<file path="src/rtl/vga_sync_decoder.sv">
// -----------------------------------------------------------------------------
// vga_sync_decoder
// Receive-side decoder for a VGA-style hsync/vsync/rrggbb stream. Measures line
// and frame timing, locks when the timing matches the parameters, and then
// recovers active-window pixel coordinates. It also captures the colour at a
// programmable probe coordinate.
//
// Ports
//   clk          pixel clock, same domain as the video source
//   reset        asynchronous, active-high reset
//   hsync/vsync  sync inputs, active level SYNC_POL
//   rrggbb       pixel colour
//   probe_x/y    probe coordinate inside the active window
//   x/y          active column/row, 0 when active=0
//   active       locked and inside the active window
//   frame_start  one-cycle pulse per vsync leading edge
//   line_len     last measured line length in clocks (1023 = overflow)
//   frame_lines  last measured frame length in lines
//   locked       timing matches the parameters
//   probe_data   colour captured at (probe_x, probe_y)
//   probe_stb    one-cycle pulse when probe_data updates
// -----------------------------------------------------------------------------
module vga_sync_decoder #(
  parameter int H_TOTAL  = 800,
  parameter int V_TOTAL  = 525,
  parameter int H_START  = 144,
  parameter int V_START  = 35,
  parameter int H_ACTIVE = 640,
  parameter int V_ACTIVE = 480,
  parameter int LOCK_FRM = 2,
  parameter int SYNC_POL = 0
) (
  input  logic       clk,
  input  logic       reset,
  input  logic       hsync,
  input  logic       vsync,
  input  logic [5:0] rrggbb,
  input  logic [9:0] probe_x,
  input  logic [9:0] probe_y,
  output logic [9:0] x,
  output logic [9:0] y,
  output logic       active,
  output logic       frame_start,
  output logic [9:0] line_len,
  output logic [9:0] frame_lines,
  output logic       locked,
  output logic [5:0] probe_data,
  output logic       probe_stb
);

  localparam logic       ACT    = SYNC_POL[0];
  localparam logic [9:0] CMAX   = 10'h3FF;
  localparam logic [9:0] H_TOT  = 10'(H_TOTAL);
  localparam logic [9:0] V_TOT  = 10'(V_TOTAL);
  localparam logic [9:0] H_ST   = 10'(H_START);
  localparam logic [9:0] V_ST   = 10'(V_START);
  localparam logic [10:0] H_END = 11'(H_START + H_ACTIVE);
  localparam logic [10:0] V_END = 11'(V_START + V_ACTIVE);
  localparam int         CW     = (LOCK_FRM < 2) ? 1 : $clog2(LOCK_FRM + 1);
  localparam logic [CW-1:0] LOCK_N = CW'(LOCK_FRM);

  typedef enum logic [1:0] {HUNT, CHECK, LOCKED} state_t;

  state_t        state_q, state_d;
  logic [CW-1:0] good_cnt, cnt_d, cnt_inc;

  logic       hs_r, vs_r, hs_p, vs_p;
  logic [5:0] rgb_r;
  logic [9:0] hcnt, vcnt;
  logic       ovf_h, ovf_v, frame_bad, probe_done;

  // Input register stage. Sync copies reset to the inactive level so that
  // leaving reset never fakes a leading edge.
  // NOTE: sequential state uses non-blocking assignments so every register
  // samples the pre-edge values of the others.
  always_ff @(posedge clk or posedge reset) begin
    if (reset) begin
      hs_r  <= ~ACT;
      vs_r  <= ~ACT;
      hs_p  <= ~ACT;
      vs_p  <= ~ACT;
      rgb_r <= '0;
    end else begin
      hs_r  <= hsync;
      vs_r  <= vsync;
      hs_p  <= hs_r;
      vs_p  <= vs_r;
      rgb_r <= rrggbb;
    end
  end

  logic       hedge, vedge;
  logic [9:0] hcnt_sat, vcnt_sat, vcnt_step, hpos, vpos, xpos, ypos;
  logic       good_line, bad_line, good_frm, ovf_v_now, in_win, hit;

  assign hedge = (hs_r == ACT) && (hs_p != ACT);
  assign vedge = (vs_r == ACT) && (vs_p != ACT);

  // hcnt lags the sample in rgb_r by one clock, so the saturating increment is
  // both the length of the line just ended and the column of rgb_r.
  assign hcnt_sat  = (hcnt == CMAX) ? hcnt : hcnt + 10'd1;
  assign vcnt_sat  = (vcnt == CMAX) ? vcnt : vcnt + 10'd1;
  assign vcnt_step = hedge ? vcnt_sat : vcnt;
  assign hpos      = hedge ? 10'd0 : hcnt_sat;
  // Coincident edges: the hsync edge closes the last line of the old frame,
  // then vsync restarts the count at 0 for the new frame.
  assign vpos      = vedge ? 10'd0 : vcnt_step;

  assign good_line = (hcnt_sat == H_TOT) && !ovf_h;
  assign bad_line  = hedge && !good_line;
  assign ovf_v_now = ovf_v || (hedge && (vcnt == CMAX));
  assign good_frm  = !frame_bad && !bad_line && (vcnt_step == V_TOT) && !ovf_v_now;

  always_ff @(posedge clk or posedge reset) begin
    if (reset) begin
      hcnt        <= '0;
      vcnt        <= '0;
      ovf_h       <= 1'b0;
      ovf_v       <= 1'b0;
      frame_bad   <= 1'b0;
      line_len    <= '0;
      frame_lines <= '0;
      frame_start <= 1'b0;
    end else begin
      hcnt        <= hpos;
      vcnt        <= vpos;
      ovf_h       <= !hedge && (ovf_h || (hcnt == CMAX));
      ovf_v       <= !vedge && ovf_v_now;
      frame_bad   <= !vedge && (frame_bad || bad_line);
      frame_start <= vedge;
      // 1024 does not fit in 10 bits; an overflowed line reads as 1023.
      if (hedge) line_len <= hcnt_sat;
      if (vedge) frame_lines <= vcnt_step;
    end
  end

  // Lock FSM: state register.
  always_ff @(posedge clk or posedge reset) begin
    if (reset) begin
      state_q  <= HUNT;
      good_cnt <= '0;
    end else begin
      state_q  <= state_d;
      good_cnt <= cnt_d;
    end
  end

  assign cnt_inc = good_cnt + 1'b1;

  // Lock FSM: next state.
  // NOTE: every variable gets a default before the case so no path can leave
  // it unassigned and infer a latch.
  always_comb begin
    state_d = state_q;
    cnt_d   = good_cnt;
    unique case (state_q)
      HUNT: begin
        if (vedge) begin
          state_d = CHECK;
          cnt_d   = '0;
        end
      end
      CHECK: begin
        if (vedge) begin
          if (good_frm) begin
            cnt_d = cnt_inc;
            if (cnt_inc == LOCK_N) state_d = LOCKED;
          end else begin
            cnt_d = '0;
          end
        end
      end
      LOCKED: begin
        if (bad_line || (vedge && !good_frm) || ovf_h) state_d = HUNT;
      end
      default: state_d = HUNT;
    endcase
  end

  // Lock FSM: outputs.
  always_comb begin
    locked = (state_q == LOCKED);
  end

  // Coordinates of the sample in rgb_r; outputs register one clock later.
  assign xpos   = hpos - H_ST;
  assign ypos   = vpos - V_ST;
  assign in_win = locked &&
                  ({1'b0, hpos} >= {1'b0, H_ST}) && ({1'b0, hpos} < H_END) &&
                  ({1'b0, vpos} >= {1'b0, V_ST}) && ({1'b0, vpos} < V_END);
  assign hit    = in_win && (xpos == probe_x) && (ypos == probe_y) && !probe_done;

  always_ff @(posedge clk or posedge reset) begin
    if (reset) begin
      active     <= 1'b0;
      x          <= '0;
      y          <= '0;
      probe_data <= '0;
      probe_stb  <= 1'b0;
      probe_done <= 1'b0;
    end else begin
      active     <= in_win;
      x          <= in_win ? xpos : 10'd0;
      y          <= in_win ? ypos : 10'd0;
      probe_stb  <= hit;
      probe_done <= hit || (probe_done && !vedge);
      if (hit) probe_data <= rgb_r;
    end
  end

endmodule

</file>
<file path="config.mk">
export PLATFORM = ihp-sg13g2
export DESIGN_NAME = vga_sync_decoder
export DESIGN_NICKNAME = d
export VERILOG_FILES = /design/src/rtl/vga_sync_decoder.sv
export SDC_FILE = /design/constraint.sdc
export NUM_CORES = 1
export LEC_CHECK = 0
export BUFFER_PORTS_ARGS = -buffer_cell sg13g2_buf_2
export CAP_MARGIN = 20
export CORE_MARGIN = 22
export CORE_UTILIZATION = 55
export CTS_CLUSTER_SIZE = 4
export DETAILED_ROUTE_END_ITERATION = 12
export PLACE_DENSITY_LB_ADDON = 0.08
export SYNTH_ARGS = -nofsm -noshare
export SYNTH_HDL_FRONTEND = slang
export SYNTH_SLANG_ARGS = --single-unit
</file>
<file path="constraint.sdc">
create_clock -name clk -period 3.5 [get_ports clk]
set_input_delay 0.35 -clock clk [delete_from_list [all_inputs] [get_ports clk]]
set_output_delay 0.35 -clock clk [all_outputs]
set_load 0.03 [all_outputs]
</file>
==> results.ini, run 1 <==
[clock_network]
hold_buffers = 0
post_cts_resized = 0
cts_setup_buffers = 0
cts_buffer_depth = 2
cts_buffers = 17
cts-root-buf = buf_4
tritoncts = done
htree_levels = 4
clock-sinks = 86
clk_pin_slew_ps = 40
clock_latency_ps = 340

[worst_setup_path]
critPathSlowestCell = nand4_1
arrival_ps = 2890
worst_setup_path_start_kind = register
worstReg2RegEnd = probe_data[5]
cp.buffers_inverters = 0
worstPathMaxFanout = 7
cp_top_family = simple AND/OR/NAND/NOR gates
crit_type = register to register
r2r_start = vcnt[0]
cp_cell_sequence = nand3b_1 > nor4_2 > mux2_1 > a21o_1 > a21oi_1 > o21ai_1 > nor4_2 > nand4_1 > mux2_1
worstRegToRegCells = 9
max_stage_delay_ps = 510
required_ps = 3720
regToRegSetupSlack_ps = 830
crit_path_end_kind = register

[synth]
synth_area_leaders = dfrbpq_1 50%, mux2_1 4.5%, o21ai_1 4.3%
synth_top_area_cell = dfrbpq_1
synth_cells = 514
avgSynthCellArea_um2 = 16.4
yosys-top-cells-count = 86 x dfrbpq_1, 41 x nor2_1, 40 x o21ai_1
synth_top_area_share_pct = 49.9
yosysMostFrequentCell = dfrbpq_1
yosysWarnings = 1
synthesis.area_um2 = 8450
synth.net_count = 544
synth_flop_cell = dfrbpq_1
yosys.cell_types.count = 33
ys_ff_latch = 86
ys_seq_area_share_pct = 49.9

[sta]
fin_tns_setup_ps = 0
slew_headroom_pct = 77.9
worstMarginPinSlew_ps = 554
grt_setup_unrepaired = no
fanout_violations = 1
period_minus_slack_ps = 2670
finalMaxSlewViolations = 0
finalHoldViolCount = 0
fmax_mhz = 374
finalCritPeriodShare_pct = 76.3
skew_ps = 6.55
setup_viol = 0

[route]
dr.pass1.iters = 4
metal4_length_um = 594
ant_nets = 0
vias = 3984
drt_wl_total_um = 16700
wl_per_cell_um = 26.9
metal2Wirelength_um = 8440
metal3WireLength_um = 7630
drc = 0
drt_iter0_drc = 347
vias_per_cell = 6.43

[power]
pwr-share-clk_pct = 27.7
p_comb_share_pct = 9.3
swShare_pct = 18.3
p_leak_uw = 0.389
finalPower_uw = 2220
vdd_ir_drop_max_mv = 3.99
powerDensity_nw_per_um2 = 233
seqPwrFrac_pct = 63.0
p_sw_uw = 406
p_int_uw = 1810

[final_layout]
syn_to_final_growth_pct = 12.8
antenna_cells = 0
fin_nets = 642
drive_above_1_share_pct = 16.1

[placement]
routabilityCongestion = 0.539
place_hpwl_um = 13100
port_buffers = 78

[outcome]
status = finished with violations
violations = max-fanout violations

[min_path]
min_to = rgb_r[0]
hp-class = primary input to register
hold_depth = 1
min_from = rrggbb[0]

[floorplanning]
die_area_um2 = 28200
io_pins = 80
std_cell_rows = 32
start_util_pct = 56.4
die_w_um = 168
coreArea_um2 = 15000
die_h_um = 168
tap_cells = 0

[grt]
grt_max_degree = 17
grt_pass1_wl_um = 26200
overflow = 0
grt_usage_pct = 8.09
antenna_found_initial = 0
grt_pass1_vias = 3977

[job]
maxCapViolCount = 0

-- kinds of logic (layout without fill, tap and decap cells) --
logic type,after synthesis,after routing,synth area share (%)
XOR/XNOR,17,17,2.92
AND/OR/NAND/NOR,226,226,24.7
buffers and inverters,64,170,6.02
flip-flops,86,86,49.9
AO/OA/AOI/OAI,99,99,11.9
multiplexers,21,21,4.51
other,1,1,0.0859
-- worst max-delay path by stage --
stage,to,from,depth (start not counted)
final,probe_data[5],vcnt[0],9
after global routing,probe_data[5],hs_r,10
after CTS,probe_data[5],vcnt[0],9
after detailed placement,probe_data[5],vcnt[0],9
after global placement,probe_data[2],vs_p,12
after floorplan,active,reset,1
-- power by group through the flow --
stage	Combinational, uW	Clock, uW	Sequential [uW]
after floorplan	127	0	1430
after global placement	203	0	1410
after detailed placement	205	0	1410
after CTS	206	623	1400
after global routing	226	661	1400
final	206	615	1400
-- flip-flops by register name (all words and copies together) (netlist names), 2 cells and up --
name / flops
frame_lines: 10
hcnt: 10
line_len: 10
vcnt: 10
x: 10
y: 9
probe_data: 6
rgb_r: 6
good_cnt: 2
state_q: 2
-- cell type report --
| type | instances | area (um^2) |
|---|---|---|
| inverter | 21 | 116 |
| fill | 781 | 5450 |
| sequential | 86 | 4210 |
| timing repair buffer | 122 | 1030 |
| tie | 1 | 7.26 |
| clock buffer | 17 | 392 |
| clock inverter | 10 | 54.4 |
| multi-input combinational | 363 | 3720 |
-- placed cells by master, fill, tap and decap left out, drive strengths merged, types with 11 or more instances in the layout --
cell	instances
inv	31
nand2	39
nor4	12
nand4	12
nor3	25
dfrbpq	86
nor2b	17
xor2	12
nor2	42
a21o	11
mux2	21
nand2b	11
and2	19
buf	139
nand3	16
a21oi	30
o21ai	40
-- metal layers --
metal	share of wire [%]	vias up	GRT usage [%]
Metal1	-	2055	-
Metal2	51	1816	19.9
Metal3	46	113	13.0
Metal4	3.6	0	0.273
Metal5	0	-	0
-- through the flow --
stage                     util (%)  std cells  hold WS [ps]  instance area, um^2  setup slack, ps
after CTS                     63.6        620          75.5                 9530              834
after floorplan                  -        514           193                 8450             1450
after detailed placement      60.6        593           203                 9080              853
after global placement        60.6        593           201                 9080              866
final                         63.6        620          92.0                 9530              828
after global routing          63.6        620          58.9                 9530              602
No activity file was read; power rests on OpenSTA's default activity.
==> run 2: changes to the inputs <==
==> constraint.sdc (replaced) <==
create_clock -name clk -period 2.6 [get_ports clk]
set_input_delay 0.26 -clock clk [delete_from_list [all_inputs] [get_ports clk]]
set_output_delay 0.26 -clock clk [all_outputs]
set_load 0.03 [all_outputs]
==> results.ini, run 2 (synthesized netlist as in run 1, its figures left out) <==
[outcome]
status = finished with violations  ; unchanged
violations = max-fanout violations  ; unchanged

[worst_setup_path]
max_stage_delay_ps = 360  ; was 510 ps
critPathSlowestCell = nor3_1  ; was nand4_1
crit_path_end_kind = register  ; unchanged
worst_setup_path_start_kind = register  ; unchanged
cpMostUsedCell = nor3_1
crit_type = register to register  ; unchanged
worstPathMaxFanout = 7  ; unchanged
cp_cell_sequence = nand3b_1 > nor3_1 > a221oi_1 > and4_1 > nor3_1 > a21oi_1 > nor4_2 > nand4_1 > buf_1 > mux2_1  ; was nand3b_1 > nor4_2 > mux2_1 > a21o_1 > a21oi_1 > o21ai_1 > nor4_2 > nand4_1 > mux2_1
required_ps = 2810  ; was 3720 ps
arrival_ps = 2600  ; was 2890 ps
cp_top_family = simple AND/OR/NAND/NOR gates  ; unchanged
cp.buffers_inverters = 1  ; was 0

[power]
powerDensity_nw_per_um2 = 309  ; was 233 nW/um^2
vdd_ir_drop_max_mv = 6.17  ; was 3.99 mV
p_leak_uw = 0.383  ; was 0.389 uW

[final_layout]
syn_to_final_growth_pct = 14.6  ; was 12.8%
design_area_um2 = 9680  ; was 9530 um^2
final_cell_mix = 86 x dfrbpq_1, 78 x buf_2, 51 x buf_1, 41 x nor2_1, 40 x o21ai_1  ; was 86 x dfrbpq_1, 78 x buf_2, 44 x buf_1, 41 x nor2_1, 40 x o21ai_1
fin_nets = 655  ; was 642
layout_commonest_cell = dfrbpq_1  ; unchanged
antenna_cells = 0  ; unchanged
drive_above_1_share_pct = 15.8  ; was 16.1%

[placement]
place_hpwl_um = 13600  ; was 13100 um
routabilityCongestion = 0.536  ; was 0.539
placed_area_um2 = 9130  ; was 9080 um^2
pre_cts_ws_ps = 262  ; was 853 ps
port_buffers = 78  ; unchanged

[clock_network]
cts-root-buf = buf_4  ; unchanged
cts_buffer_depth = 2  ; unchanged
post_cts_resized = 0  ; unchanged
htree_levels = 4  ; unchanged
cts_setup_buffers = 0  ; unchanged
clock_latency_ps = 330  ; was 340 ps
hold_buffers = 6  ; was 0
clk_pin_slew_ps = 30  ; was 40 ps
tritoncts = done  ; unchanged
clock-sinks = 86  ; unchanged
cts_buffers = 17  ; unchanged

[sta]
finalMaxSlewViolations = 0  ; unchanged
slew_headroom_pct = 86.8  ; was 77.9%
skew_ps = 4.44  ; was 6.55 ps
worstMarginPinSlew_ps = 331  ; was 554 ps
grt_setup_unrepaired = no  ; unchanged
fin_tns_setup_ps = 0  ; unchanged
period_minus_slack_ps = 2390  ; was 2670 ps
fanout_violations = 1  ; unchanged
setup_viol = 0  ; unchanged
setup_slack_ps = 212  ; was 828 ps
finalHoldViolCount = 0  ; unchanged
finalCritPeriodShare_pct = 91.9  ; was 76.3%
fmax_mhz = 419  ; was 374 MHz

[route]
vias_per_cell = 6.38  ; was 6.43
ant_nets = 0  ; unchanged
dr.pass1.iters = 4  ; unchanged
drt_iter0_drc = 269  ; was 347
wl_per_cell_um = 27.1  ; was 26.9 um
drc = 0  ; unchanged
vias = 4041  ; was 3984
drt_wl_total_um = 17200  ; was 16700 um

[grt]
grt_pass1_wl_um = 26700  ; was 26200 um
grt_usage_pct = 8.26  ; was 8.09%
overflow = 0  ; unchanged
grt_max_degree = 17  ; unchanged
antenna_found_initial = 0  ; unchanged
grt_pass1_vias = 4139  ; was 3977

[job]
maxCapViolCount = 0  ; unchanged

[floorplanning]
tap_cells = 0  ; unchanged
io_pins = 80  ; unchanged
die_area_um2 = 28200  ; unchanged
die_h_um = 168  ; unchanged
start_util_pct = 56.4  ; unchanged
std_cell_rows = 32  ; unchanged
coreArea_um2 = 15000  ; unchanged
die_w_um = 168  ; unchanged

[min_path]
hp-class = primary input to register  ; unchanged

[run 2: cell types whose count changed in the layout (fill, tap and decap cells not counted), sizes merged]
cell and change:
dlygate4sd3 +6, buf +7
[run 2: worst reg2reg max path, stage by stage, from the launching register on]
cell and delay [ps]:
dfrbpq_1 220, nand3b_1 310, nor3_1 360, a221oi_1 260, and4_1 160, nor3_1 170
a21oi_1 130, nor4_2 160, nand4_1 140, buf_1 190, mux2_1 170
[run 2: per-stage QoR]
stage / util (%) / std cells / hold WS (ps) / total power (uW)
floorplan: - / 514 / 193 / 2090
global placement: 61.0 / 600 / 200 / 2170
detailed placement: 61.0 / 600 / 203 / 2180
CTS: 64.6 / 633 / 16.6 / 3000
global route: 64.6 / 633 / 6.85 / 3080
finish: 64.6 / 633 / 34.2 / 2990
[run 2: power by group]
group | total [uW] | internal, uW | switching [uW]
logic | 290 | 112 | 178
clock network | 818 | 475 | 343
registers | 1880 | 1850 | 25.3
[run 2: routing by layer]
metal	GRT usage, %	vias to the layer above	routed length, um
Metal5	0	-	0
Metal1	-	2078	-
Metal4	0	0	546
Metal3	13.2	108	7700
Metal2	20.7	1855	8930
[run 2: final timing paths]
path,slack (ps),cells after the start,start,end
worst max-delay path,210,10,vcnt[0],probe_data[1]
worst min-delay path,30,2,vsync,vs_r
worst max register to register,210,10,vcnt[0],probe_data[1]
worst min register to register,210,0,vs_r,vs_p
max in group asynchronous,1540,5,reset,y[6]
min in group asynchronous,310,2,reset,hcnt[7]
[run 2: cell type report]
class                   count  area, um^2
clock buffers              17         392
clock inverters            10        54.4
fillers                   760        5300
inverters                  21         116
multi-input cells         363        3720
flip-flops and latches     86        4210
tie cells                   1        7.26
repair buffers            135        1180
==> run 3: changes to the inputs <==
--- a/config.mk
+++ b/config.mk
@@ -7,8 +7,11 @@
 export LEC_CHECK = 0
 export BUFFER_PORTS_ARGS = -buffer_cell sg13g2_buf_2
 export CAP_MARGIN = 20
+export CELL_PAD_IN_SITES_DETAIL_PLACEMENT = 0
+export CELL_PAD_IN_SITES_GLOBAL_PLACEMENT = 1
 export CORE_MARGIN = 22
-export CORE_UTILIZATION = 55
+export CORE_UTILIZATION = 46
+export CTS_BUF_LIST = sg13g2_buf_2 sg13g2_buf_4 sg13g2_buf_8
 export CTS_CLUSTER_SIZE = 4
 export DETAILED_ROUTE_END_ITERATION = 12
 export PLACE_DENSITY_LB_ADDON = 0.08
==> results.ini, run 3 (synthesized netlist as in run 1, its figures left out) <==
[outcome]
status = finished with violations  ; unchanged
violations = max-fanout violations  ; unchanged

[sta]
slew_headroom_pct = 86.3  ; was 86.8%
grt_setup_unrepaired = no  ; unchanged
setup_slack_ps = 244  ; was 212 ps
worstMarginPinSlew_ps = 342  ; was 331 ps
finalCritPeriodShare_pct = 90.6  ; was 91.9%
hold_ws_ps = 209  ; was 34.2 ps
fmax_mhz = 424  ; was 419 MHz
finalHoldViolCount = 0  ; unchanged
skew_ps = 7.88  ; was 4.44 ps
fanout_violations = 1  ; unchanged
period_minus_slack_ps = 2360  ; was 2390 ps
fin_tns_setup_ps = 0  ; unchanged
setup_viol = 0  ; unchanged
finalMaxSlewViolations = 0  ; unchanged

[clock_network]
cts_buffers = 17  ; unchanged
htree_levels = 4  ; unchanged
tritoncts = done  ; unchanged
clock_latency_ps = 340  ; was 330 ps
clk_pin_slew_ps = 40  ; was 30 ps
cts-root-buf = buf_4  ; unchanged
cts_buffer_depth = 2  ; unchanged
clock-sinks = 86  ; unchanged

[final_layout]
layout_commonest_cell = dfrbpq_1  ; unchanged
fin_cells = 644  ; was 633
final_cell_mix = 86 x dfrbpq_1, 82 x buf_2, 55 x buf_1, 41 x nor2_1, 40 x o21ai_1  ; was 86 x dfrbpq_1, 78 x buf_2, 51 x buf_1, 41 x nor2_1, 40 x o21ai_1
fin_util_pct = 54.7  ; was 64.6%
syn_to_final_growth_pct = 15.9  ; was 14.6%
antenna_cells = 0  ; unchanged
fin_nets = 666  ; was 655
fill_cells = 1052  ; was 760
drive_above_1_share_pct = 16.3  ; was 15.8%

[worst_setup_path]
worstRegToRegCells = 12  ; was 10
cp_cell_sequence = buf_1 > inv_2 > nor4_2 > mux2_1 > a21o_1 > and3_1 > o21ai_1 > buf_1 > buf_1 > buf_1 > inv_1 > and2_1  ; was nand3b_1 > nor3_1 > a221oi_1 > and4_1 > nor3_1 > a21oi_1 > nor4_2 > nand4_1 > buf_1 > mux2_1
r2r_start = vcnt[1]  ; was vcnt[0]
cp.buffers_inverters = 6  ; was 1
arrival_ps = 2580  ; was 2600 ps
cp_num_cells = 12  ; was 10
critPathSlowestCell = mux2_1  ; was nor3_1
worstPathMaxFanout = 8  ; was 7
crit_type = register to register  ; unchanged
crit_end = y[3]  ; was probe_data[1]
worstReg2RegEnd = y[3]  ; was probe_data[1]
regToRegSetupSlack_ps = 240  ; was 210 ps
cp_top_family = buffers and inverters  ; was simple AND/OR/NAND/NOR gates
worst_setup_path_start_kind = register  ; unchanged
max_stage_delay_ps = 290  ; was 360 ps
startpoint = vcnt[1]  ; was vcnt[0]
cpMostUsedCell = buf_1  ; was nor3_1
required_ps = 2820  ; was 2810 ps
crit_path_end_kind = register  ; unchanged

[placement]
port_buffers = 78  ; unchanged
dpl.cell_count = 604  ; was 600
pre_cts_ws_ps = 183  ; was 262 ps
routabilityCongestion = 0.524  ; was 0.536
place_hpwl_um = 14200  ; was 13600 um

[floorplanning]
start_util_pct = 47.2  ; was 56.4%
die_w_um = 180  ; was 168 um
die_h_um = 180  ; was 168 um
coreArea_um2 = 17900  ; was 15000 um^2
io_pins = 80  ; unchanged
tap_cells = 0  ; unchanged
std_cell_rows = 35  ; was 32
die_area_um2 = 32200  ; was 28200 um^2

[grt]
grt_use_metal3_pct = 12.7  ; was 13.2%
grt_max_degree = 17  ; unchanged
use_metal2_pct = 18.2  ; was 20.7%
busiest_layer = Metal2  ; unchanged
grt_pass1_vias = 4168  ; was 4139
antenna_found_initial = 0  ; unchanged
gr-usage-metal4_pct = 0  ; unchanged
grt_usage_pct = 7.59  ; was 8.26%
overflow = 0  ; unchanged
grt_pass1_wl_um = 27100  ; was 26700 um

[power]
powerDensity_nw_per_um2 = 307  ; was 309 nW/um^2
p_leak_uw = 0.549  ; was 0.383 uW
vdd_ir_drop_max_mv = 3.34  ; was 6.17 mV

[route]
ant_nets = 0  ; unchanged
dr.pass1.iters = 4  ; unchanged
drt_iter0_drc = 210  ; was 269
drc = 0  ; unchanged
vias_per_cell = 6.23  ; was 6.38
wl_per_cell_um = 27.8  ; was 27.1 um
vias = 4010  ; was 4041
drt_wl_total_um = 17900  ; was 17200 um

[job]
maxCapViolCount = 0  ; unchanged

[min_path]
hp-class = primary input to async pin  ; was primary input to register

run 3: worst min-delay path by stage:
stage               endpoint   from  slack (ps)
finish              rgb_r[2]  reset         210
CTS                     hs_r  hsync           8
global route        rgb_r[2]  reset         190
detailed placement      vs_p   vs_r         200
global placement        vs_p   vs_r         200
floorplan               vs_p   vs_r         190
run 3: power breakdown:
part           internal (uW)  switching [uW]
Sequential              1850            25.4
Combinational            116             178
Clock                    476             360
Total                   2450             563
run 3: stage by stage:
step	cell area, um^2	total power [uW]
after floorplan	8450	2090
after global placement	9160	2180
after detailed placement	9160	2190
after CTS	9730	3030
after global routing	9790	3110
final	9790	3010
run 3: per-layer routing:
layer,share of wire (%),wire [um]
Metal2,50,9000
Metal5,0,0
Metal3,47,8470
Metal4,2.5,446
run 3: area by class of cell:
class	count	area, um^2	share of cell area, %
clock buffer	17	392	4.00
multi-input combinational	363	3720	38.0
clock inverter	10	54.4	0.556
inverter	21	116	1.19
sequential	86	4210	43.0
tie	1	7.26	0.0741
timing repair buffer	146	1290	13.2
run 3: what timing repair did:
item / CTS / global route
endpoints found under the setup margin: 0 / 2
endpoints found under the hold margin: 7 / 1
setup buffers: 0 / 5
gates resized for setup: 0 / 1
hold buffers: 7 / 1
